This run uses the IHP SG13G2 PDK with a modified .lib file. The gates' delay, capacitance and power values were changed, so the results differ from those of the original IHP SG13G2. The other PDK files (.lef, .gds, wire RC) are unchanged.

`config.mk`:
```
export PLATFORM = ihp-sg13g2
export DESIGN_NAME = mem_bus_router
export DESIGN_NICKNAME = d
export VERILOG_FILES = /design/src/rtl/mem_bus_pkg.sv /design/src/rtl/mem_bus_gpio_regs.sv /design/src/rtl/mem_bus_router.sv
export SDC_FILE = /design/constraint.sdc
export NUM_CORES = 1
export LEC_CHECK = 0
export BUFFER_PORTS_ARGS = -buffer_cell sg13g2_buf_2
export CORE_ASPECT_RATIO = 1.25
export CORE_MARGIN = 25
export CORE_UTILIZATION = 40
export CTS_BUF_LIST = sg13g2_buf_8
export DETAILED_ROUTE_END_ITERATION = 8
export LIB_FILES = /design/modified/sg13g2_stdcell_typ_1p20V_25C.lib
export PLACE_DENSITY = 0.72
export SYNTH_ARGS = -nofsm -noshare
export SYNTH_HDL_FRONTEND = slang
export SYNTH_SLANG_ARGS = --single-unit
```
`constraint.sdc`:
```
create_clock -name clk -period 6.9 [get_ports clk]
set_clock_uncertainty 0.2 [all_clocks]
set_input_delay 2.07 -clock clk [delete_from_list [all_inputs] [get_ports clk]]
set_output_delay 2.07 -clock clk [all_outputs]
set_load 0.02 [all_outputs]
```
`src/rtl/mem_bus_pkg.sv`:
```
// mem_bus_pkg: shared types and constants for the memory-bus router.
// FSM state and decoded-region enums, GPIO register offsets.
package mem_bus_pkg;

    typedef enum logic [1:0] {
        ST_IDLE,
        ST_STOR_WAIT,
        ST_RESP
    } state_t;

    typedef enum logic [2:0] {
        REG_GPIO,
        REG_TIMER,
        REG_SRAM,
        REG_EXT,
        REG_RSVD
    } region_t;

    // Byte offsets of the GPIO registers from GPIO_BASE
    localparam logic [3:0] GPIO_OFF_DIR = 4'h0;
    localparam logic [3:0] GPIO_OFF_OUT = 4'h4;
    localparam logic [3:0] GPIO_OFF_IN  = 4'h8;

endpackage

```
`src/rtl/mem_bus_gpio_regs.sv`:
```
// mem_bus_gpio_regs: GPIO DIR/OUT registers with byte-masked writes,
// 2-flop input synchroniser and register read mux.
// i_widx is the word index (byte offset [3:2]) within the GPIO block.
module mem_bus_gpio_regs
    import mem_bus_pkg::*;
#(
    parameter int unsigned N_GPIO = 10
) (
    input  logic                        clk,
    input  logic                        rst,
    input  logic                        i_we,
    input  logic [1:0]                  i_widx,
    input  logic [(N_GPIO+7)/8-1:0]     i_be,
    input  logic [N_GPIO-1:0]           i_wdata,
    output logic [N_GPIO-1:0]           o_rdata,
    input  logic [N_GPIO-1:0]           gpio_in,
    output logic [N_GPIO-1:0]           gpio_out,
    output logic [N_GPIO-1:0]           gpio_oe
);

    logic [N_GPIO-1:0] r_dir;
    logic [N_GPIO-1:0] r_out;
    logic [N_GPIO-1:0] r_sync1;
    logic [N_GPIO-1:0] r_sync2;
    logic [N_GPIO-1:0] w_mask;

    // Expand byte enables into a per-bit write mask
    always_comb begin
        w_mask = '0;
        for (int unsigned i = 0; i < N_GPIO; i++) begin
            w_mask[i] = i_be[i/8];
        end
    end

    // Register state: DIR/OUT writes and the pad-input synchroniser
    always_ff @(posedge clk or posedge rst) begin
        if (rst) begin
            r_dir   <= '1;
            r_out   <= '0;
            r_sync1 <= '0;
            r_sync2 <= '0;
        end else begin
            r_sync1 <= gpio_in;
            r_sync2 <= r_sync1;
            if (i_we && i_widx == GPIO_OFF_DIR[3:2]) begin
                r_dir <= (r_dir & ~w_mask) | (i_wdata & w_mask);
            end
            if (i_we && i_widx == GPIO_OFF_OUT[3:2]) begin
                r_out <= (r_out & ~w_mask) | (i_wdata & w_mask);
            end
        end
    end

    // Read mux over the three registers
    always_comb begin
        o_rdata = '0;
        case (i_widx)
            GPIO_OFF_DIR[3:2]: o_rdata = r_dir;
            GPIO_OFF_OUT[3:2]: o_rdata = r_out;
            GPIO_OFF_IN[3:2]:  o_rdata = r_sync2;
            default:           o_rdata = '0;
        endcase
    end

    assign gpio_out = r_out;
    assign gpio_oe  = ~r_dir;

endmodule

```
`src/rtl/mem_bus_router.sv`:
```
// mem_bus_router: routes the Vicuna/Ibex data port to GPIO, timer,
// SRAM scratch and external storage, one transaction outstanding.
// Optional feature macro: MEM_BUS_TIMEOUT_EN (storage wait timeout).
module mem_bus_router
    import mem_bus_pkg::*;
#(
    parameter int unsigned MEM_W          = 32,
    parameter int unsigned N_GPIO         = 10,
    parameter logic [31:0] GPIO_BASE      = 32'h0000_0100,
    parameter logic [31:0] TIMER_BASE     = 32'h0000_0110,
    parameter logic [31:0] SRAM_BASE      = 32'h0000_1000,
    parameter logic [31:0] EXT_BASE       = 32'h0000_2000,
    parameter bit          EXT_READ_ONLY  = 1'b1,
    parameter int unsigned TIMEOUT_CYCLES = 1024
) (
    input  logic                 clk,
    input  logic                 rst,
    input  logic                 vproc_mem_req_o,
    output logic                 vproc_mem_gnt_i,
    input  logic [31:0]          vproc_mem_addr_o,
    input  logic                 vproc_mem_we_o,
    input  logic [MEM_W/8-1:0]   vproc_mem_be_o,
    input  logic [MEM_W-1:0]     vproc_mem_wdata_o,
    output logic                 vproc_mem_rvalid_i,
    output logic                 vproc_mem_err_i,
    output logic [MEM_W-1:0]     vproc_mem_rdata_i,
    output logic                 stor_req,
    output logic                 stor_we,
    output logic [31:0]          stor_addr,
    output logic [MEM_W/8-1:0]   stor_be,
    output logic [MEM_W-1:0]     stor_wdata,
    input  logic [MEM_W-1:0]     stor_rdata,
    input  logic                 stor_valid,
    input  logic                 timer_is_high,
    output logic [31:0]          timer_set_val,
    output logic                 set_timer,
    input  logic [N_GPIO-1:0]    gpio_in,
    output logic [N_GPIO-1:0]    gpio_out,
    output logic [N_GPIO-1:0]    gpio_oe
);

    localparam int unsigned GB = (N_GPIO + 7) / 8;

    state_t              r_state;
    logic                r_gnt;
    logic                r_rvalid;
    logic                r_err;
    logic [MEM_W-1:0]    r_rdata;
    logic                r_stor_req;
    logic                r_stor_we;
    logic [31:0]         r_stor_addr;
    logic [MEM_W/8-1:0]  r_stor_be;
    logic [MEM_W-1:0]    r_stor_wdata;
    logic                r_set_timer;
    logic [31:0]         r_timer_set_val;

    region_t             w_region;
    logic                w_accept;
    logic                w_misal;
    logic [1:0]          w_widx;
    logic                w_fault;
    logic                w_is_stor;
    logic                w_gpio_we;
    logic [N_GPIO-1:0]   w_gpio_rd;
    logic [MEM_W-1:0]    w_rd;

`ifdef MEM_BUS_TIMEOUT_EN
    localparam int unsigned TMO_W = $clog2(TIMEOUT_CYCLES + 1);
    localparam logic [TMO_W-1:0] TMO_LAST = TMO_W'(TIMEOUT_CYCLES - 1);
    logic [TMO_W-1:0]    r_tmo;
`endif

    // GPIO_BASE is word aligned, so a 2-bit subtract yields offset[3:2] exactly
    assign w_widx   = vproc_mem_addr_o[3:2] - GPIO_BASE[3:2];
    assign w_misal  = (vproc_mem_addr_o[1:0] != 2'b00);
    assign w_accept = vproc_mem_req_o & r_gnt;

    // Region decode in priority order GPIO, TIMER, SRAM, EXT, reserved
    always_comb begin
        w_region = REG_RSVD;
        if (vproc_mem_addr_o >= GPIO_BASE && vproc_mem_addr_o <= GPIO_BASE + 32'h0000_000B)
            w_region = REG_GPIO;
        else if (vproc_mem_addr_o[31:2] == TIMER_BASE[31:2])
            w_region = REG_TIMER;
        else if (vproc_mem_addr_o >= SRAM_BASE && vproc_mem_addr_o < EXT_BASE)
            w_region = REG_SRAM;
        else if (vproc_mem_addr_o >= EXT_BASE)
            w_region = REG_EXT;
    end

    // Fault classification and register read data for the presented request
    always_comb begin
        w_fault   = 1'b0;
        w_is_stor = 1'b0;
        w_rd      = '0;
        case (w_region)
            REG_GPIO: begin
                w_fault = w_misal ||
                          (vproc_mem_we_o && w_widx == GPIO_OFF_IN[3:2]);
                w_rd[N_GPIO-1:0] = w_gpio_rd;
            end
            REG_TIMER: begin
                w_fault = w_misal;
                w_rd[0] = timer_is_high;
            end
            REG_SRAM: begin
                w_is_stor = 1'b1;
            end
            REG_EXT: begin
                w_fault   = EXT_READ_ONLY && vproc_mem_we_o;
                w_is_stor = !w_fault;
            end
            default: begin
                w_fault = 1'b1;
            end
        endcase
    end

    assign w_gpio_we = w_accept && (w_region == REG_GPIO) && !w_fault && vproc_mem_we_o;

    mem_bus_gpio_regs #(
        .N_GPIO (N_GPIO)
    ) u_gpio (
        .clk      (clk),
        .rst      (rst),
        .i_we     (w_gpio_we),
        .i_widx   (w_widx),
        .i_be     (vproc_mem_be_o[GB-1:0]),
        .i_wdata  (vproc_mem_wdata_o[N_GPIO-1:0]),
        .o_rdata  (w_gpio_rd),
        .gpio_in  (gpio_in),
        .gpio_out (gpio_out),
        .gpio_oe  (gpio_oe)
    );

    // Transaction FSM with registered bus, storage and timer outputs
    always_ff @(posedge clk or posedge rst) begin
        if (rst) begin
            r_state         <= ST_IDLE;
            r_gnt           <= 1'b1;
            r_rvalid        <= 1'b0;
            r_err           <= 1'b0;
            r_rdata         <= '0;
            r_stor_req      <= 1'b0;
            r_stor_we       <= 1'b0;
            r_stor_addr     <= '0;
            r_stor_be       <= '0;
            r_stor_wdata    <= '0;
            r_set_timer     <= 1'b0;
            r_timer_set_val <= '0;
`ifdef MEM_BUS_TIMEOUT_EN
            r_tmo           <= '0;
`endif
        end else begin
            r_set_timer <= 1'b0;
            case (r_state)
                ST_IDLE: begin
                    if (w_accept) begin
                        r_gnt <= 1'b0;
                        if (w_fault) begin
                            r_state  <= ST_RESP;
                            r_rvalid <= 1'b1;
                            r_err    <= 1'b1;
                            r_rdata  <= '0;
                        end else if (w_is_stor) begin
                            r_state      <= ST_STOR_WAIT;
                            r_stor_req   <= 1'b1;
                            r_stor_we    <= vproc_mem_we_o;
                            r_stor_addr  <= vproc_mem_addr_o;
                            r_stor_be    <= vproc_mem_be_o;
                            r_stor_wdata <= vproc_mem_wdata_o;
`ifdef MEM_BUS_TIMEOUT_EN
                            r_tmo        <= '0;
`endif
                        end else begin
                            r_state  <= ST_RESP;
                            r_rvalid <= 1'b1;
                            r_err    <= 1'b0;
                            r_rdata  <= vproc_mem_we_o ? '0 : w_rd;
                            if (w_region == REG_TIMER && vproc_mem_we_o) begin
                                r_set_timer     <= 1'b1;
                                r_timer_set_val <= vproc_mem_wdata_o[31:0];
                            end
                        end
                    end
                end
                ST_STOR_WAIT: begin
                    if (stor_valid) begin
                        r_state    <= ST_RESP;
                        r_stor_req <= 1'b0;
                        r_rvalid   <= 1'b1;
                        r_err      <= 1'b0;
                        r_rdata    <= r_stor_we ? '0 : stor_rdata;
                    end
`ifdef MEM_BUS_TIMEOUT_EN
                    else if (r_tmo == TMO_LAST) begin
                        r_state    <= ST_RESP;
                        r_stor_req <= 1'b0;
                        r_rvalid   <= 1'b1;
                        r_err      <= 1'b1;
                        r_rdata    <= '0;
                    end else begin
                        r_tmo <= r_tmo + 1'b1;
                    end
`endif
                end
                ST_RESP: begin
                    r_state  <= ST_IDLE;
                    r_gnt    <= 1'b1;
                    r_rvalid <= 1'b0;
                    r_err    <= 1'b0;
                    r_rdata  <= '0;
                end
                default: begin
                    r_state <= ST_IDLE;
                    r_gnt   <= 1'b1;
                end
            endcase
        end
    end

    assign vproc_mem_gnt_i    = r_gnt;
    assign vproc_mem_rvalid_i = r_rvalid;
    assign vproc_mem_err_i    = r_err;
    assign vproc_mem_rdata_i  = r_rdata;
    assign stor_req           = r_stor_req;
    assign stor_we            = r_stor_we;
    assign stor_addr          = r_stor_addr;
    assign stor_be            = r_stor_be;
    assign stor_wdata         = r_stor_wdata;
    assign set_timer          = r_set_timer;
    assign timer_set_val      = r_timer_set_val;

endmodule

```
`ihp-sg13g2_excerpts/config.mk`:
```
# Excerpt of ihp-sg13g2/config.mk
# A value set with ?= is a default, which the design's own settings replace.
export DONT_USE_CELLS += \
sg13g2_lgcp_1 \
sg13g2_sighold \
sg13g2_slgcp_1 \
sg13g2_dfrbp_2
export CORE_MARGIN ?= 17.5
export PLACE_DENSITY ?= 0.65
export MIN_ROUTING_LAYER    ?= Metal2
export MAX_ROUTING_LAYER    ?= Metal5
```
`ihp-sg13g2_excerpts/tech.lef`:
```
# Excerpt of ihp-sg13g2/lef/sg13g2_tech.lef
LAYER Metal2
  TYPE ROUTING ;
  DIRECTION VERTICAL ;
  PITCH 0.48 ;
  WIDTH 0.20 ;
END Metal2
LAYER Metal3
  TYPE ROUTING ;
  DIRECTION HORIZONTAL ;
  PITCH 0.42 ;
  WIDTH 0.20 ;
END Metal3
LAYER Metal4
  TYPE ROUTING ;
  DIRECTION VERTICAL ;
  PITCH 0.48 ;
  WIDTH 0.20 ;
END Metal4
LAYER Metal5
  TYPE ROUTING ;
  DIRECTION HORIZONTAL ;
  PITCH 0.42 ;
  WIDTH 0.20 ;
END Metal5
# Excerpt of ihp-sg13g2/lef/sg13g2_stdcell.lef
SITE CoreSite
  CLASS CORE ;
  SIZE 0.48 BY 3.78 ;
END CoreSite
```
`ihp-sg13g2_excerpts/setRC.tcl`:
```
# Excerpt of ihp-sg13g2/setRC.tcl
# Resistance in kohm and capacitance in pF, per um of wire. Final timing uses extracted values instead.
set_layer_rc -layer Metal2 -resistance 2.53519E-03 -capacitance 1.69121E-04
set_layer_rc -layer Metal3 -resistance 1.54329E-03 -capacitance 1.82832E-04
set_layer_rc -layer Metal4 -resistance 6.31424E-04 -capacitance 1.66454E-04
set_layer_rc -layer Metal5 -resistance 6.84051E-04 -capacitance 8.57431E-05
set_wire_rc -signal -resistance 2.07259E-03 -capacitance 1.73072E-04
set_wire_rc -clock -resistance 2.48603E-03 -capacitance 1.44812E-04
```
`ihp-sg13g2_excerpts/modified/cells.lib`:
```
/* modified .lib: these are not the original PDK's values */
/* An excerpt, not the whole library; the values are the modified ones that the flow read. It holds,
   for a selection of cell families, the type with the most instances after synthesis of the first
   run. Some cells of the worst setup path after synthesis of the first run are included. Delay
   tables are given for some arcs of that path, cut to the rows and columns near its slews and
   loads. Where several tables fit an arc's edges, the slowest sets its delay; tables that set no
   delay on this path are left out. The other tables are samples, cut to their first index points.
   Everything else is left out. */
/* /design/modified/sg13g2_stdcell_typ_1p20V_25C.lib (modified) */
library (sg13g2_stdcell_typ_1p20V_25C) {
  delay_model : table_lookup;
  capacitive_load_unit (1,pf);
  leakage_power_unit : "1pW";
  time_unit : "1ns";
  voltage_unit : "1V";
  input_threshold_pct_fall : 50;
  input_threshold_pct_rise : 50;
  nom_voltage : 1.2;
  output_threshold_pct_fall : 50;
  output_threshold_pct_rise : 50;
  slew_lower_threshold_pct_fall : 20;
  slew_lower_threshold_pct_rise : 20;
  slew_upper_threshold_pct_fall : 80;
  slew_upper_threshold_pct_rise : 80;
  power_lut_template (POWER_7x7ds1) {
    variable_1 : input_transition_time;
    variable_2 : total_output_net_capacitance;
  }
  lu_table_template (TIMING_DELAY_7x7ds1) {
    variable_1 : input_net_transition;
    variable_2 : total_output_net_capacitance;
  }
  power_lut_template (passive_POWER_7x1ds1) {
    variable_1 : input_transition_time;
  }
  cell (sg13g2_a22oi_1) {
    area : 10.8486;
    cell_leakage_power : 219.407;
    pin (Y) {
      direction : "output";
      function : "!((A1*A2)+(B1*B2))";
      timing () {
        related_pin : "A1";
        timing_sense : negative_unate;
        timing_type : combinational;
        cell_rise (TIMING_DELAY_7x7ds1) {
          index_1 ("0.0186, 0.0966, 0.174");
          index_2 ("0.001, 0.0234, 0.039");
          values ( \
            "0.0486678, 0.166995, 0.248167", \
            "0.0738252, 0.19697, 0.278478", \
            "0.0887855, 0.221921, 0.304158" \
          );
        }
      }
    }
    pin (A1) {
      direction : "input";
      capacitance : 0.00434505;
    }
    pin (A2) {
      direction : "input";
      capacitance : 0.00433397;
    }
    pin (B1) {
      direction : "input";
      capacitance : 0.00425302;
    }
    pin (B2) {
      direction : "input";
      capacitance : 0.00422155;
    }
  }
  cell (sg13g2_and2_1) {
    area : 9.072;
    cell_leakage_power : 144.491;
    pin (X) {
      direction : "output";
      function : "(A*B)";
    }
    pin (A) {
      direction : "input";
      capacitance : 0.00246628;
    }
    pin (B) {
      direction : "input";
      capacitance : 0.00246004;
    }
  }
  cell (sg13g2_and3_2) {
    area : 12.7008;
    pin (X) {
      direction : "output";
      function : "(A*B*C)";
      timing () {
        related_pin : "B";
        timing_sense : positive_unate;
        timing_type : combinational;
        cell_rise (TIMING_DELAY_7x7ds1) {
          index_1 ("0.0966, 0.174");
          index_2 ("0.001, 0.0468");
          values ( \
            "0.115188, 0.182198", \
            "0.134609, 0.202724" \
          );
        }
      }
    }
    pin (A) {
      direction : "input";
      capacitance : 0.00247783;
    }
    pin (B) {
      direction : "input";
      capacitance : 0.00244824;
    }
    pin (C) {
      direction : "input";
      capacitance : 0.002452;
    }
  }
  cell (sg13g2_buf_2) {
    area : 9.072;
    pin (X) {
      direction : "output";
      function : "A";
      timing () {
        related_pin : "A";
        timing_sense : positive_unate;
        timing_type : combinational;
        cell_rise (TIMING_DELAY_7x7ds1) {
          index_1 ("0.0186, 0.0966, 0.174");
          index_2 ("0.001, 0.0468");
          values ( \
            "0.0437333, 0.0984376", \
            "0.0729366, 0.128484", \
            "0.0918317, 0.148535" \
          );
        }
      }
    }
    pin (A) {
      direction : "input";
      capacitance : 0.00314311;
    }
  }
  cell (sg13g2_buf_4) {
    area : 14.5152;
    cell_leakage_power : 300.245;
    pin (X) {
      direction : "output";
      function : "A";
      timing () {
        related_pin : "A";
        timing_sense : positive_unate;
        timing_type : combinational;
        cell_rise (TIMING_DELAY_7x7ds1) {
          index_1 ("0.0186, 0.0966");
          index_2 ("0.001, 0.0936, 0.156");
          values ( \
            "0.0552729, 0.114248, 0.148585", \
            "0.0877984, 0.147696, 0.181855" \
          );
        }
      }
    }
    pin (A) {
      direction : "input";
      capacitance : 0.00444258;
    }
  }
  cell (sg13g2_dfrbpq_1) {
    area : 48.9888;
    cell_leakage_power : 484.99;
    pin (Q) {
      direction : "output";
      function : "IQ";
      timing () {
        related_pin : "CLK";
        timing_sense : non_unate;
        timing_type : rising_edge;
        cell_rise (TIMING_DELAY_7x7ds1) {
          index_1 ("0.0186, 0.0966, 0.174");
          index_2 ("0.001, 0.0234, 0.039");
          values ( \
            "0.214147, 0.303532, 0.362875", \
            "0.26562, 0.355792, 0.415294", \
            "0.300786, 0.390793, 0.450279" \
          );
        }
      }
    }
    pin (CLK) {
      direction : "input";
      capacitance : 0.00293586;
      internal_power () {
        rise_power (passive_POWER_7x1ds1) {
          index_1 ("0.0186, 0.0966");
          values ( \
            "0.0127038, 0.0122596" \
          );
        }
      }
    }
    pin (D) {
      direction : "input";
      capacitance : 0.0015048;
    }
    pin (RESET_B) {
      direction : "input";
      capacitance : 0.00539186;
    }
    ff (IQ,IQN) {
      clear : "RESET_B'";
      clocked_on : "CLK";
      next_state : "D";
    }
  }
  cell (sg13g2_inv_1) {
    area : 5.4432;
    cell_leakage_power : 103.325;
    pin (Y) {
      direction : "output";
      function : "!(A)";
      timing () {
        related_pin : "A";
        timing_sense : negative_unate;
        timing_type : combinational;
        cell_rise (TIMING_DELAY_7x7ds1) {
          index_1 ("0.0186, 0.0966");
          index_2 ("0.001, 0.0234");
          values ( \
            "0.0217986, 0.0899907", \
            "0.0422234, 0.135022" \
          );
        }
      }
    }
    pin (A) {
      direction : "input";
      capacitance : 0.0031542;
    }
  }
  cell (sg13g2_mux2_1) {
    area : 18.144;
    cell_leakage_power : 273.436;
    pin (X) {
      direction : "output";
      function : "(!S*A0)+(S*A1)";
      internal_power () {
        related_pin : "S";
        rise_power (POWER_7x7ds1) {
          index_1 ("0.0186, 0.0966");
          index_2 ("0.001, 0.0234");
          values ( \
            "0.0109829, 0.0114434", \
            "0.0108724, 0.0113095" \
          );
        }
      }
    }
    pin (A0) {
      direction : "input";
      capacitance : 0.00347569;
    }
    pin (A1) {
      direction : "input";
      capacitance : 0.00360576;
    }
    pin (S) {
      direction : "input";
      capacitance : 0.00631289;
    }
  }
  cell (sg13g2_mux2_2) {
    area : 19.9584;
    pin (X) {
      direction : "output";
      function : "(!S*A0)+(S*A1)";
      timing () {
        related_pin : "S";
        timing_sense : negative_unate;
        timing_type : combinational;
        when : "(A0 * !A1)";
        cell_fall (TIMING_DELAY_7x7ds1) {
          index_1 ("0.0186, 0.0966");
          index_2 ("0.001, 0.0468");
          values ( \
            "0.19835, 0.295807", \
            "0.239713, 0.337482" \
          );
        }
      }
    }
    pin (A0) {
      direction : "input";
      capacitance : 0.0034651;
    }
    pin (A1) {
      direction : "input";
      capacitance : 0.00359409;
    }
    pin (S) {
      direction : "input";
      capacitance : 0.00630273;
    }
  }
  cell (sg13g2_nand2_1) {
    area : 7.2576;
    cell_leakage_power : 71.4961;
    pin (Y) {
      direction : "output";
      function : "!(A*B)";
    }
    pin (A) {
      direction : "input";
      capacitance : 0.00271277;
    }
    pin (B) {
      direction : "input";
      capacitance : 0.00279943;
    }
  }
  cell (sg13g2_nand3_1) {
    area : 9.072;
    pin (Y) {
      direction : "output";
      function : "!(A*B*C)";
      timing () {
        related_pin : "C";
        timing_sense : negative_unate;
        timing_type : combinational;
        cell_fall (TIMING_DELAY_7x7ds1) {
          index_1 ("0.0186, 0.0966, 0.174");
          index_2 ("0.001, 0.0234, 0.039");
          values ( \
            "0.0708674, 0.238716, 0.353949", \
            "0.102787, 0.277466, 0.393317", \
            "0.123862, 0.310227, 0.427604" \
          );
        }
      }
    }
    pin (A) {
      direction : "input";
      capacitance : 0.00270698;
    }
    pin (B) {
      direction : "input";
      capacitance : 0.00282892;
    }
    pin (C) {
      direction : "input";
      capacitance : 0.00280042;
    }
  }
  cell (sg13g2_nor2_1) {
    area : 7.2576;
    cell_leakage_power : 88.7281;
    pin (Y) {
      direction : "output";
      function : "!(A+B)";
    }
    pin (A) {
      direction : "input";
      capacitance : 0.0031319;
    }
    pin (B) {
      direction : "input";
      capacitance : 0.00300663;
    }
  }
  cell (sg13g2_nor4_2) {
    area : 21.7728;
    pin (Y) {
      direction : "output";
      function : "!(A+B+C+D)";
      timing () {
        related_pin : "A";
        timing_sense : negative_unate;
        timing_type : combinational;
        cell_rise (TIMING_DELAY_7x7ds1) {
          index_1 ("0.0186, 0.0966");
          index_2 ("0.001, 0.0468");
          values ( \
            "0.116764, 0.40542", \
            "0.143493, 0.432726" \
          );
        }
      }
    }
    pin (A) {
      direction : "input";
      capacitance : 0.00593165;
    }
    pin (B) {
      direction : "input";
      capacitance : 0.00588867;
    }
    pin (C) {
      direction : "input";
      capacitance : 0.00584222;
    }
    pin (D) {
      direction : "input";
      capacitance : 0.00569999;
    }
  }
  cell (sg13g2_o21ai_1) {
    area : 9.072;
    cell_leakage_power : 119.042;
    pin (Y) {
      direction : "output";
      function : "!((A1+A2)*B1)";
      timing () {
        related_pin : "A1";
        timing_sense : negative_unate;
        timing_type : combinational;
        cell_rise (TIMING_DELAY_7x7ds1) {
          index_1 ("0.0966, 0.174");
          index_2 ("0.001, 0.0234");
          values ( \
            "0.105837, 0.284196", \
            "0.126411, 0.314979" \
          );
        }
      }
      internal_power () {
        related_pin : "B1";
        rise_power (POWER_7x7ds1) {
          index_1 ("0.0186, 0.0966");
          index_2 ("0.001, 0.0234");
          values ( \
            "0.00215767, 0.00281199", \
            "0.00196227, 0.00251127" \
          );
        }
      }
    }
    pin (A1) {
      direction : "input";
      capacitance : 0.00384357;
    }
    pin (A2) {
      direction : "input";
      capacitance : 0.00380828;
    }
    pin (B1) {
      direction : "input";
      capacitance : 0.00365898;
    }
  }
  cell (sg13g2_or3_2) {
    area : 14.5152;
    cell_leakage_power : 315.212;
    pin (X) {
      direction : "output";
      function : "(A+B+C)";
      timing () {
        related_pin : "A";
        timing_sense : positive_unate;
        timing_type : combinational;
        cell_rise (TIMING_DELAY_7x7ds1) {
          index_1 ("0.0186, 0.0966");
          index_2 ("0.001, 0.0468");
          values ( \
            "0.0588303, 0.11702", \
            "0.0934136, 0.152161" \
          );
        }
      }
    }
    pin (A) {
      direction : "input";
      capacitance : 0.00284426;
    }
    pin (B) {
      direction : "input";
      capacitance : 0.00277369;
    }
    pin (C) {
      direction : "input";
      capacitance : 0.00263638;
    }
  }
}
```
# results with the modified .lib
### Word level (Yosys, flattened, before mapping)

Cells that the tools add are included.

| cells by class | value |
|---|---|
| order comparisons | 5 |
| eq/ne operators | 13 |
| muxes and demuxes | 42 |
| bitwise logic cells | 11 |
| reduce and logical (&&, ||, !) cells | 24 |

Operator list:

| kind | number |
|---|---|
| 2-to-1 mux 32 bit | 5 |
| case mux 32 bit (3 select lines) | 1 |
| greater-or-equal comparator 32 x 13 -> 1 bit, second input constant | 1 |
| greater-or-equal comparator 32 x 14 -> 1 bit, second input constant | 1 |
| greater-or-equal comparator 32 x 9 -> 1 bit, second input constant | 1 |
| <= comparator 32 x 9 -> 1 bit, second input constant | 1 |
| < comparator 32 x 14 -> 1 bit, second input constant | 1 |
| bitwise AND 10 bit | 3 |
| == test 30 x 7 -> 1 bit, second input constant | 1 |
| case mux 10 bit (3 select lines) | 1 |
| NOT 10 bit | 2 |
| bitwise OR 10 bit | 2 |
| 2-to-1 mux 1 bit | 17 |
| 2-to-1 mux 3 bit | 4 |
| 2-to-1 mux 10 bit | 1 |
| AND reduction 5 bit | 2 |
| logical AND 1 bit | 9 |
| 2-to-1 mux 9 bit | 1 |
| 2-to-1 mux 2 bit | 4 |
| inequality test 2 bit, second input constant | 4 |
| case mux 1 bit (2 select lines) | 4 |
| AND reduction 4 bit | 2 |
| == test 3 x 2 -> 1 bit, second input constant | 2 |
| case mux 1 bit (3 select lines) | 2 |
| other kinds (15) | 23 |

| word-level totals | value |
|---|---|
| bits in registers | 180 |
| input bits | 116 |
| logic and storage cells | 111 |

### Depth between registers and ports, before layout

Gate-level depths: netlist of the first run.

| logic depth | value |
|---|---|
| word-level depth | 12 |
| gate-level depth with buffers | 8 |
| depth with buffers taken out | 6 |

### Modules after synthesis

From an unflattened synthesis of the first run, not the netlist that was laid out.

| unflattened totals | value |
|---|---|
| cell total of the unflattened synthesis | 545 |
| area, all modules | 13939.9 um2 |

By module, submodules not included:

| module | times used | cells each | area an instance (um2) | sequential area each (um2) |
|---|---|---|---|---|
| mem_bus_router | 1 | 421 | 11107.6 | 6858.4 |
| mem_bus_gpio_regs | 1 | 124 | 2832.3 | 1959.6 |

### Worst setup path before layout of the first run

OpenSTA, ideal clock, no wires.

| timing | value |
|---|---|
| path type | input to register |
| start | input vproc_mem_addr_o[30] |
| end | register r_stor_addr[31] (netlist: stor_addr[31]) |
| data arrival time | 3182 ps |
| required time | 6527 ps |
| slack | 3345 ps |
| stages | 7 |
| path buffers | 2 |
| path through | nor4_2 nand3_1 o21ai_1 and3_2 buf_2 buf_4 mux2_2 |

| on the way | value |
|---|---|
| cells in the longest elaborated chain, start to end | 9 |
| elaborated cells between the ends (all ways) | 20 |

Ends and longest elaborated chain:

| what | line | RTL |
|---|---|---|
| from (decl) | mem_bus_router.sv:20 | `input logic [31:0] vproc_mem_addr_o,` |
| greater-or-equal comparator 32 x 14 -> 1 bit (tied with other cells) | mem_bus_router.sv:87 | `else if (vproc_mem_addr_o >= EXT_BASE)` |
| 2-to-1 mux 3 bit or logical AND 1 bit (tied branches) | mem_bus_router.sv:87, mem_bus_router.sv:85 |  |
| 2-to-1 mux 3 bit | mem_bus_router.sv:85 | `else if (vproc_mem_addr_o >= SRAM_BASE && vproc_mem_addr_o < EXT_BASE)` |
| 2-to-1 mux 3 bit | mem_bus_router.sv:83 | `else if (vproc_mem_addr_o[31:2] == TIMER_BASE[31:2])` |
| 2-to-1 mux 3 bit * | mem_bus_router.sv:81 | `if (vproc_mem_addr_o >= GPIO_BASE && vproc_mem_addr_o <= GPIO_BASE + 32'h0000_000B)` |
| == test 3 x 2 -> 1 bit (tied with other cells) | mem_bus_router.sv:96 | `case (w_region)` |
| case mux 1 bit (4 select lines) | mem_bus_router.sv:96 |  |
| NOT 1 bit (no source line) | - |  |
| AND reduction 4 bit (no source line) * | - |  |
| to (signal assigned) | mem_bus_router.sv:169 | `r_stor_addr <= vproc_mem_addr_o;` |
| to (decl) | mem_bus_router.sv:51 | `logic [31:0] r_stor_addr;` |

Every way passes the cells marked *; elsewhere a longest branch is shown, timed or not.
A chain may end at the register's enable or synchronous reset.

### Worst setup path after layout of the first run

| timing | value |
|---|---|
| start | input vproc_mem_addr_o[21] |
| end | register r_rdata[2] (netlist: vproc_mem_rdata_i[2]) |

| on the way | value |
|---|---|
| cells in the longest elaborated chain, start to end | 12 |
| elaborated cells between the ends (all ways) | 26 |

Ends and longest elaborated chain:

| what | line | RTL |
|---|---|---|
| greater-or-equal comparator 32 x 14 -> 1 bit (tied with other cells) | mem_bus_router.sv:87 |  |
| 2-to-1 mux 3 bit or logical AND 1 bit (tied branches) | mem_bus_router.sv:87, mem_bus_router.sv:85 |  |
| 2-to-1 mux 3 bit | mem_bus_router.sv:85 |  |
| 2-to-1 mux 3 bit | mem_bus_router.sv:83 |  |
| 2-to-1 mux 3 bit * | mem_bus_router.sv:81 |  |
| zero test 3 bit | mem_bus_router.sv:96 |  |
| 2-to-1 mux 9 bit | mem_bus_router.sv:96 |  |
| 2-to-1 mux 10 bit | mem_bus_router.sv:179 | `r_rdata <= vproc_mem_we_o ? '0 : w_rd;` |
| 2-to-1 mux 32 bit | mem_bus_router.sv:165 | `end else if (w_is_stor) begin` |
| 2-to-1 mux 32 bit | mem_bus_router.sv:160 | `if (w_fault) begin` |
| 2-to-1 mux 32 bit | mem_bus_router.sv:158 | `if (w_accept) begin` |
| case mux 32 bit (3 select lines) | mem_bus_router.sv:156 | `case (r_state)` |
| to (signal assigned) | mem_bus_router.sv:179 |  |
| to (signal assigned) | mem_bus_router.sv:193 | `r_rdata <= r_stor_we ? '0 : stor_rdata;` |
| to (decl) | mem_bus_router.sv:48 | `logic [MEM_W-1:0] r_rdata;` |

Every way passes the cells marked *; elsewhere a longest branch is shown, timed or not. The select of a mux whose other input is x is not followed.

### The excerpt's cells in the synthesized netlist of the first run

Instances and area:

| cell type | number | total area (um2) |
|---|---|---|
| dfrbpq_1 | 180 | 8818.0 |
| mux2_1 | 144 | 2612.7 |
| nand2_1 | 30 | 217.7 |
| o21ai_1 | 29 | 263.1 |
| and2_1 | 24 | 217.7 |
| nor2_1 | 13 | 94.3 |
| a22oi_1 | 11 | 119.3 |
| inv_1 | 11 | 59.9 |
| buf_4 | 9 | 130.6 |
| nand3_1 | 8 | 72.6 |
| buf_2 | 6 | 54.4 |
| nor4_2 | 4 | 87.1 |
| mux2_2 | 1 | 20.0 |
| or3_2 | 1 | 14.5 |
| and3_2 | 1 | 12.7 |
| other types (15) | 46 | 577.0 |
| total | 518 | 13371.7 |

### Slew, load and delay along the worst setup path after synthesis of the first run

OpenSTA, ideal clock, no wires.

| start of the path | value |
|---|---|
| path type | input to register |
| input arrival | 2.0700 ns |

Arc by arc:

| cell type | arc | edge in and out | input transition (ns) | fanout | load capacitance (pF) | arc delay (ns) |
|---|---|---|---|---|---|---|
| nor4_2 | A -> Y | fall -> rise | 0.0000 | 2 | 0.0058 | 0.1408 |
| nand3_1 | C -> Y | rise -> fall | 0.1161 | 4 | 0.0124 | 0.1985 |
| o21ai_1 | A1 -> Y | fall -> rise | 0.1679 | 3 | 0.0106 | 0.2052 |
| and3_2 | B -> X | rise -> rise | 0.1662 | 1 | 0.0032 | 0.1359 |
| buf_2 | A -> X | rise -> rise | 0.0276 | 8 | 0.0388 | 0.0923 |
| buf_4 | A -> X | rise -> rise | 0.0691 | 10 | 0.0637 | 0.1167 |
| mux2_2 | S -> X | rise -> fall | 0.0621 | 1 | 0.0015 | 0.2225 |

| end of the path | value |
|---|---|
| data arrival time | 3.1818 ns |
| required time | 6.5266 ns |
| slack | 3.3447 ns |

# results with the modified .lib
==> results of run 1 <==
logic make-up (layout without fill, tap and decap cells):
kind of cell           count (synthesis)  count (layout)  synth area share (%)
muxes                                145             145                  19.7
buffers and inverters                 40             404                  3.68
DFF                                  180             180                  65.9
AOI/OAI and AO/OA                     49              49                  3.51
and+or+nand+nor                      104             104                  7.18
placed cells by master, fill, tap and decap left out, types with 4 or more instances in the layout:
cell type,count
buf_8,49
nor4_2,4
nor2b_1,6
nand2b_1,4
a21oi_1,8
nor4_1,4
nand2_1,30
nor2_1,13
nand3_1,8
o21ai_1,29
nand4_1,4
buf_2,273
dfrbpq_1,180
mux2_1,144
and2_1,24
buf_1,59
inv_1,23
a22oi_1,11
flip-flops by register name, indices dropped and copies added, names as in the netlist, 2 cells and up:
signal and cells:
timer_set_val 32, u_gpio.r_dir 10, u_gpio.gpio_out 10, vproc_mem_rdata_i 32, u_gpio.r_sync2 10, stor_addr 32, stor_be 4, r_state 2
u_gpio.r_sync1 10, stor_wdata 32
power breakdown:
part | switching, mW | internal [mW]
Sequential | 0.000856 | 1.63
Clock | 0.318 | 0.516
Combinational | 0.0347 | 0.0215
worst max-delay path, delay by kind of cell:
kind                   cells  cell delay, ns
multiplexers               1            0.25
AND/OR/NAND/NOR            4            0.89
AO/OA/AOI/OAI              1            0.09
buffers and inverters      5            0.87
routing by layer:
metal / vias to the layer above / track usage (%) / routed length, um
Metal1: 2683 / - / -
Metal2: 2353 / 18.4 / 16500
Metal3: 56 / 12.4 / 14300
Metal4: 0 / 0.128 / 503
Metal5: - / 0 / 0
per-stage QoR:
| step | area [um2] | setup WS (ns) | power, mW |
|---|---|---|---|
| final | 17100 | 2.60 | 2.52 |
| after global routing | 17100 | 2.39 | 2.58 |
| after CTS | 17100 | 2.59 | 2.53 |
| after detailed placement | 15800 | 2.33 | 1.69 |
| after global placement | 15800 | 2.38 | 1.69 |
| after floorplan | 13400 | 0.705 | 1.67 |
cell type report:
class                           count  area (um2)
Clock buffer                       49        1160
Sequential cell                   180        8820
Inverter                           11        59.9
Fill cell                        1748       15500
Timing Repair Buffer              332        2900
Clock inverter                     12        65.3
Multi-Input combinational cell    298        4060
worst paths after layout:
check                                             from                                end  slack (ns)  cells past startpoint
setup / recovery                  vproc_mem_addr_o[21]   vproc_mem_rdata_i[2]$_DFFE_PP0P_        2.60                     11
min in group asynchronous                          rst      timer_set_val[13]$_DFFE_PP0P_        1.98                      2
setup reg to reg                r_state[0]$_DFFE_PP0P_      timer_set_val[10]$_DFFE_PP0P_        4.54                      9
hold / removal             u_gpio.r_sync1[1]$_DFF_PP0_        u_gpio.r_sync2[1]$_DFF_PP0_        0.06                      0
max in group asynchronous                          rst  vproc_mem_rdata_i[31]$_DFFE_PP0P_        3.61                      7
hold reg to reg            u_gpio.r_sync1[1]$_DFF_PP0_        u_gpio.r_sync2[1]$_DFF_PP0_        0.06                      0
==> run summary, run 1 <==
max-fanout violation count: 1
CTS clk-pin slew, worst paths: 0.02 ns
final period utilization: 62.3%
most instantiated cells after synthesis: dfrbpq_1 (180), mux2_1 (144), nand2_1 (30)
cell with the most instances after synthesis: dfrbpq_1
# IOs: 274
final cell count without fillers: 882
Post-Syn Area per Cell: 25.8 um2
via count: 5,092
die width: 214 um
Worst path slowest cell: nand3_1
leakage power: 964 nW
vias in the first global route: 5,545
Slew HR: 69.3%
Crit path top cell by count: buf_1
CTS hold repair buffers: 0
die area: 54,300 um2
critical path class: input pin to flip-flop
core area: 32,600 um2
CTS tree: built
Placer Congestion: 0.589
proportion of layout cells with a drive suffix above 1: 37.6%
CP required: 6.77 ns
total track usage: 7.59%
#FFs+latches synth: 180
worst vdd ir: 1790 uV
placed wire-length estimate: 25.8 mm
setup tns final: 0 ns
Synth cell types: 30
cell row count: 53
pin count of the biggest net entering global routing: 17
Syn Nets: 634
Syn-to-layout area delta: 27.6%
Mapped Area: 13,400 um2
drt total wl: 31.3 mm
WP data arrival: 4.17 ns
DIE HEIGHT: 254 um
residual DRC count: 0
vias per cell: 5.77
outcome: finished, violations left
hold crit path type: flip-flop to flip-flop
Cells after DPL: 821
well tap count: 0
initial antenna violation count: 0
clock sink count: 180
Hold Fails Final Rpt: 0
hold_ws: 0.0631 ns
critical-path cell list: buf_2 > nor4_2 > nand3_1 > or3_2 > a21oi_1 > nand2b_2 > buf_1 > buf_1 > buf_1 > buf_1 > mux2_1
actual slew at the worst max-slew pin: 0.771 ns
wire per inst: 35.5 um
top post-synthesis cells by area: dfrbpq_1 (66%), mux2_1 (20%), o21ai_1 (2.0%)
final setup fails: 0
P per Cell Area: 148 nW/um2
Mapped Cells: 518
Top FF cell, synth: dfrbpq_1
Peak Freq: 233 MHz
Max Cap Violations: 0
Ys Warns: 1
Period minus WS final: 4.30 ns
layout net count: 988
max-slew violations: 0
Num CTS Buffers: 49
Antenna Nets Post-Route: 0
1st-pass router iterations: 4
CP Launch Type: input pin
area leader, netlist: dfrbpq_1
first-pass GRT wire length: 44.7 mm
grt total ovfl: 0
clock latency on the worst-skew pair: 0.24 ns
number of diodes: 0
Core Util, Final: 52.4%
Worst path max stage delay: 0.29 ns
top-area cell type share of the netlist area: 65.9%
post-cts gate resize count: 0
failing checks: fanout limit
postcts setup bufs: 0
H-tree Lvls: 5
PortBufs: 273
Max Root-Sink Buffers: 3
unrepaired setup endpoints after global routing: no
CP Capture Type: flip-flop
Starting Density: 41.0%
Clock Root Buffer: buf_8
sequential fraction of the synthesis area: 65.9%
DRT iter0 DRCs: 294
Max FO, Critical Path: 8
No activity file was read; power rests on OpenSTA's default activity.
==> run 2, diff against run 1 <==
==> constraint.sdc (replaced) <==
create_clock -name clk -period 4.47 [get_ports clk]
set_clock_uncertainty 0.2 [all_clocks]
set_input_delay 1.341 -clock clk [delete_from_list [all_inputs] [get_ports clk]]
set_output_delay 1.341 -clock clk [all_outputs]
set_load 0.02 [all_outputs]
# results with the modified .lib
==> run 2 against run 1 <==
  * Worst setup slack got worse by 1.4 ns
  * Critical path depth shrank 2
  * Highest routed layer unchanged
  * Die area stayed put
  * Critical endpoint is now stor_addr[25]$_DFFE_PP0P_
  * Core utilization is 0.084 points higher
  * The run still ends with fanout limit unresolved
  * Count of clock-buffer cells in the layout is the same
  * Final area increased by 0.16%
  * Sequential power grew 54%
==> run summary, run 2 (same netlist as run 1, synthesis figures left out) <==
postcts setup bufs: 0 (unchanged)
cell row count: 53 (unchanged)
P per Cell Area: 228 nW/um2 (was 148 nW/um2)
Antenna Nets Post-Route: 0 (unchanged)
vias per cell: 5.67 (was 5.77)
CTS tree: built (unchanged)
Hold Fails Final Rpt: 0 (unchanged)
layout net count: 991 (was 988)
worst vdd ir: 3090 uV (was 1790 uV)
leakage power: 964 nW (about the same)
residual DRC count: 0 (unchanged)
P_int: 3.34 mW (was 2.16 mW)
DRT iter0 DRCs: 220 (was 294)
clock sink count: 180 (unchanged)
outcome: finished, violations left (unchanged)
Placer Congestion: 0.596 (was 0.589)
CP Capture Type: flip-flop (unchanged)
wire per inst: 35.6 um (was 35.5 um)
CP Buf/Inv Count: 4 (was 5)
Post-Place Setup Slack: 0.939 ns (was 2.33 ns)
Clock Root Buffer: buf_8 (unchanged)
drt total wl: 31.5 mm (was 31.3 mm)
post-cts gate resize count: 0 (unchanged)
Crit path top cell by count: buf_1 (unchanged)
Flop pwr share: 64.5% (was 64.6%)
first-pass GRT wire length: 44.8 mm (was 44.7 mm)
actual slew at the worst max-slew pin: 0.506 ns (was 0.771 ns)
Sw Share: 14.2% (was 14.1%)
unrepaired setup endpoints after global routing: no (unchanged)
well tap count: 0 (unchanged)
Starting Density: 41.0% (unchanged)
Slew HR: 79.8% (was 69.3%)
die area: 54,300 um2 (unchanged)
final setup fails: 0 (unchanged)
Max Root-Sink Buffers: 3 (unchanged)
Clk network pwr share: 33.3% (was 33.2%)
combinational power share: 2.2% (about the same)
number of diodes: 0 (unchanged)
pin count of the biggest net entering global routing: 17 (unchanged)
setup tns final: 0 ns (unchanged)
PortBufs: 273 (unchanged)
Max Cap Violations: 0 (unchanged)
initial antenna violation count: 0 (unchanged)
vias in the first global route: 5,590 (was 5,545)
max-slew violations: 0 (unchanged)
Worst path slowest cell: nand3_1 (unchanged)
WP data arrival: 3.13 ns (was 4.17 ns)
DIE HEIGHT: 254 um (unchanged)
max-fanout violation count: 1 (unchanged)
CTS clk-pin slew, worst paths: 0.02 ns (about the same)
most frequent cells in the layout: buf_2 (275), dfrbpq_1 (180), mux2_1 (144) (was buf_2 (273), dfrbpq_1 (180), mux2_1 (144))
CTS hold repair buffers: 0 (unchanged)
failing checks: fanout limit (unchanged)
most common cell after layout, fill and taps aside: buf_2 (unchanged)
core area: 32,600 um2 (unchanged)
CP required: 4.34 ns (was 6.77 ns)
proportion of layout cells with a drive suffix above 1: 37.9% (was 37.6%)
CP Launch Type: input pin (unchanged)
clock latency on the worst-skew pair: 0.24 ns (about the same)
grt total ovfl: 0 (unchanged)
critical path class: input pin to flip-flop (unchanged)
worst setup margin: 1.21 ns (was 2.60 ns)
Max FO, Critical Path: 8 (unchanged)
Num CTS Buffers: 49 (unchanged)
Worst path max stage delay: 0.31 ns (was 0.29 ns)
hold crit path type: flip-flop to flip-flop (unchanged)
via count: 5,014 (was 5,092)
die width: 214 um (unchanged)
1st-pass router iterations: 4 (unchanged)
critical-path cell list: buf_2 > nor4_2 > nand3_1 > o21ai_1 > and3_2 > buf_1 > buf_1 > buf_1 > mux2_1 (was buf_2 > nor4_2 > nand3_1 > or3_2 > a21oi_1 > nand2b_2 > buf_1 > buf_1 > buf_1 > buf_1 > mux2_1)
Syn-to-layout area delta: 27.8% (was 27.6%)
placed wire-length estimate: 25.8 mm (about the same)
H-tree Lvls: 5 (unchanged)
total track usage: 7.69% (was 7.59%)
Period minus WS final: 3.26 ns
final period utilization: 72.8%
Top delay family on crit path: simple AND/OR/NAND/NOR gates (unchanged)
# IOs: 274 (unchanged)
Peak Freq: 307 MHz
P_sw: 553 uW (was 354 uW)
run 2: changes by cell type in the layout (fill, tap and decap cells not counted), sizes merged:
cell  before  now
buf      381  384
run 2: path summary, 6_finish.rpt:
path / to / start / slack (ns) / depth (start not counted)
worst min-delay path: u_gpio.r_sync2[1]$_DFF_PP0_ / u_gpio.r_sync1[1]$_DFF_PP0_ / 0.06 / 0
worst min register to register: u_gpio.r_sync2[1]$_DFF_PP0_ / u_gpio.r_sync1[1]$_DFF_PP0_ / 0.06 / 0
min in group asynchronous: timer_set_val[24]$_DFFE_PP0P_ / rst / 1.20 / 2
worst max-delay path: stor_addr[25]$_DFFE_PP0P_ / vproc_mem_addr_o[21] / 1.21 / 9
worst max register to register: timer_set_val[30]$_DFFE_PP0P_ / r_state[0]$_DFFE_PP0P_ / 2.43 / 7
max in group asynchronous: u_gpio.gpio_out[6]$_DFFE_PP0P_ / rst / 1.98 / 7
run 2: layer usage:
metal   global-route usage (%)  wire (um)  vias up
Metal5                       0          0        -
Metal4                  0.0879        628        0
Metal3                    12.8      14600       61
Metal2                    18.4      16300     2273
Metal1                       -          -     2680
run 2: power by group through the flow:
stage          Clock [mW]  Combinational [mW]  Sequential (mW)
5_1_grt              1.39              0.0957             2.51
3_3_place_gp            0              0.0868             2.53
2_1_floorplan           0              0.0276             2.54
4_1_cts              1.31              0.0876             2.51
6_report             1.30              0.0866             2.51
3_5_place_dp            0              0.0872             2.53
run 2: worst reg2reg max path, stage delays in order, from the launching register on:
cell and delay [ns]:
dfrbpq_1 0.26, nand2b_1 0.16, nand2b_1 0.16, nor2_1 0.13, and4_1 0.15, nand2_1 0.40
buf_1 0.21, mux2_1 0.21
run 2: through the flow:
stage / hold WS [ns] / cells / instance area, um2 / utilization (%) / power [mW]
6_report: 0.0609 / 885 / 17100 / 52.4 / 3.89
4_1_cts: 0.0627 / 885 / 17100 / 52.4 / 3.91
2_1_floorplan: 0.0545 / 518 / 13400 / - / 2.56
3_5_place_dp: 0.0558 / 824 / 15900 / 48.7 / 2.61
5_1_grt: 0.0638 / 885 / 17100 / 52.4 / 4.00
3_3_place_gp: 0.0560 / 824 / 15900 / 48.7 / 2.61
run 2: final cells by class:
class	count	area (um2)
clock buffers	49	1160
clock inverters	12	65.3
fillers	1740	15500
inverters	11	61.7
multi-input cells	298	4060
flip-flops and latches	180	8820
repair buffers	335	2930
==> run 3, diff against run 2 <==
--- a/config.mk
+++ b/config.mk
@@ -12,7 +12,7 @@
 export CTS_BUF_LIST = sg13g2_buf_8
 export DETAILED_ROUTE_END_ITERATION = 8
 export LIB_FILES = /design/modified/sg13g2_stdcell_typ_1p20V_25C.lib
-export PLACE_DENSITY = 0.72
+export PLACE_DENSITY = 0.74
 export SYNTH_ARGS = -nofsm -noshare
 export SYNTH_HDL_FRONTEND = slang
 export SYNTH_SLANG_ARGS = --single-unit
==> constraint.sdc (replaced) <==
create_clock -name clk -period 2.95 [get_ports clk]
set_clock_uncertainty 0.2 [all_clocks]
set_input_delay 0.885 -clock clk [delete_from_list [all_inputs] [get_ports clk]]
set_output_delay 0.885 -clock clk [all_outputs]
set_load 0.02 [all_outputs]
# results with the modified .lib
==> run 3 against run 2 <==
  * Via count is 0.72% higher
  * Wire length is essentially flat
  * The flow still finishes with violations (fanout limit)
  * First-iteration DRC count fell by 9.5%
  * Core utilization is 0.34 points higher
==> run summary, run 3 (same netlist as run 1, synthesis figures left out) <==
outcome: finished, violations left (unchanged)
failing checks: fanout limit (unchanged)
WP data arrival: 2.51 ns (was 3.13 ns)
critical-path cell list: buf_2 > nor4_2 > nand3_1 > o21ai_1 > a21oi_1 > nand2b_2 > buf_1 > mux2_1 (was buf_2 > nor4_2 > nand3_1 > o21ai_1 > and3_2 > buf_1 > buf_1 > buf_1 > mux2_1)
wire length on Metal2: 16.7 mm (was 16.3 mm)
final period utilization: 89.3%
critical path class: input pin to flip-flop (unchanged)
max-slew violations: 0 (unchanged)
grt total ovfl: 0 (unchanged)
Worst R2R End: vproc_mem_rdata_i[7]$_DFFE_PP0P_ (was timer_set_val[30]$_DFFE_PP0P_)
Placer Congestion: 0.595 (was 0.596)
Worst path slowest cell: nand3_1 (unchanged)
die width: 214 um (unchanged)
CP Capture Type: flip-flop (unchanged)
Max Root-Sink Buffers: 3 (unchanged)
crit path capture: vproc_mem_rdata_i[25]$_DFFE_PP0P_ (was stor_addr[25]$_DFFE_PP0P_)
wire per inst: 35.2 um (was 35.6 um)
cell row count: 53 (unchanged)
Slew HR: 81.8% (was 79.8%)
placed wire-length estimate: 25.9 mm (was 25.8 mm)
Pwr Total: 5.90 mW (was 3.89 mW)
DIE HEIGHT: 254 um (unchanged)
Hold Fails Final Rpt: 0 (unchanged)
worst setup margin: 0.315 ns (was 1.21 ns)
CP Launch Type: input pin (unchanged)
CTS tree: built (unchanged)
clock sink count: 180 (unchanged)
DRT iter0 DRCs: 199 (was 220)
final setup fails: 0 (unchanged)
postcts setup bufs: 0 (unchanged)
R2R setup slack: 1.11 ns (was 2.43 ns)
reg-to-reg startpoint: r_state[0]$_DFFE_PP0P_ (unchanged)
Cells after DPL: 835 (was 824)
worst vdd ir: 5550 uV (was 3090 uV)
Core Util, Final: 52.8% (was 52.4%)
proportion of layout cells with a drive suffix above 1: 38.7% (was 37.9%)
setup tns final: 0 ns (unchanged)
via count: 5,050 (was 5,014)
Metal4 wire len: 172 um (was 628 um)
residual DRC count: 0 (unchanged)
vias in the first global route: 5,612 (was 5,590)
drt total wl: 31.5 mm (about the same)
H-tree Lvls: 5 (unchanged)
Syn-to-layout area delta: 28.7% (was 27.8%)
1st-pass router iterations: 4 (unchanged)
Top delay family on crit path: simple AND/OR/NAND/NOR gates (unchanged)
pin count of the biggest net entering global routing: 17 (unchanged)
core area: 32,600 um2 (unchanged)
Peak Freq: 380 MHz
PortBufs: 273 (unchanged)
number of diodes: 0 (unchanged)
vias per cell: 5.64 (was 5.67)
total track usage: 7.59% (was 7.69%)
Num CTS Buffers: 49 (unchanged)
CTS hold repair buffers: 0 (unchanged)
max-fanout violation count: 1 (unchanged)
Worst Setup SP: vproc_mem_addr_o[21] (unchanged)
CP Buf/Inv Count: 2 (was 4)
CP required: 2.82 ns (was 4.34 ns)
CTS clk-pin slew, worst paths: 0.02 ns (about the same)
first-pass GRT wire length: 44.6 mm (was 44.8 mm)
CP Depth: 8 (was 9)
clock latency on the worst-skew pair: 0.25 ns (was 0.24 ns)
actual slew at the worst max-slew pin: 0.456 ns (was 0.506 ns)
Starting Density: 41.0% (unchanged)
final cell count without fillers: 896 (was 885)
initial antenna violation count: 0 (unchanged)
unrepaired setup endpoints after global routing: no (unchanged)
hold crit path type: flip-flop to flip-flop (unchanged)
Max Cap Violations: 0 (unchanged)
post-cts gate resize count: 0 (unchanged)
Max FO, Critical Path: 8 (unchanged)
layout net count: 1,002 (was 991)
most frequent cells in the layout: buf_2 (286), dfrbpq_1 (180), mux2_1 (144) (was buf_2 (275), dfrbpq_1 (180), mux2_1 (144))
Period minus WS final: 2.63 ns
die area: 54,300 um2 (unchanged)
Post-Place Setup Slack: 0.0679 ns (was 0.939 ns)
most common cell after layout, fill and taps aside: buf_2 (unchanged)
leakage power: 959 nW (was 964 nW)
Worst path max stage delay: 0.31 ns (about the same)
P per Cell Area: 343 nW/um2 (was 228 nW/um2)
# IOs: 274 (unchanged)
routed length on Metal3: 14.6 mm (about the same)
well tap count: 0 (unchanged)
r2r worst-path depth: 6 (was 7)
Antenna Nets Post-Route: 0 (unchanged)
Clock Root Buffer: buf_8 (unchanged)
-- run 3: cell types whose count changed in the layout (fill, tap and decap cells not counted) --
| cell | delta |
|---|---|
| buf_1 | -1 |
| buf_2 | +11 |
| buf_4 | +1 |
| inv_2 | -1 |
| inv_4 | +1 |
-- run 3: per-stage QoR --
step	hold slack, ns	instance area [um2]
2_1_floorplan	0.0545	13400
3_3_place_gp	0.0558	16000
3_5_place_dp	0.0554	16000
4_1_cts	0.0637	17200
5_1_grt	0.0406	17200
6_report	0.0614	17200
-- run 3: where the power goes --
group          internal [mW]  switching, mW  total [mW]
sequential              3.80        0.00186        3.80
combinational         0.0518         0.0815       0.133
clock                   1.21          0.753        1.96
-- run 3: metal layers --
layer,up-vias,GRT usage [%],part of all wire [%]
Metal1,2708,-,-
Metal2,2305,18.0,53
Metal3,37,12.8,46
Metal4,0,0,0.55
Metal5,-,0,0
-- run 3: final cells by class --
| type | count | area [um2] |
|---|---|---|
| timing repair buffer | 346 | 3040 |
| fill | 1751 | 15400 |
| inverter | 11 | 65.3 |
| sequential | 180 | 8820 |
| clock inverter | 12 | 65.3 |
| multi-input combinational | 298 | 4060 |
| clock buffer | 49 | 1160 |
-- run 3: how the worst min path moves through the flow --
stage	to	from	slack, ns	cells past startpoint
after global placement	u_gpio.r_sync2[9]$_DFF_PP0_	u_gpio.r_sync1[9]$_DFF_PP0_	0.06	0
after global routing	u_gpio.r_sync2[7]$_DFF_PP0_	u_gpio.r_sync1[7]$_DFF_PP0_	0.04	0
after floorplan	u_gpio.r_sync2[0]$_DFF_PP0_	u_gpio.r_sync1[0]$_DFF_PP0_	0.05	0
after CTS	u_gpio.r_sync2[8]$_DFF_PP0_	u_gpio.r_sync1[8]$_DFF_PP0_	0.06	0
final	u_gpio.r_sync2[7]$_DFF_PP0_	u_gpio.r_sync1[7]$_DFF_PP0_	0.06	0
after detailed placement	u_gpio.r_sync2[8]$_DFF_PP0_	u_gpio.r_sync1[8]$_DFF_PP0_	0.06	0
-- run 3: worst register-to-register path, stage by stage (launching register included) --
cell,delay [ns]
dfrbpq_1,0.26
nor2b_1,0.25
nor2b_1,0.45
buf_1,0.19
nand2_1,0.11
o21ai_1,0.07
mux2_1,0.14
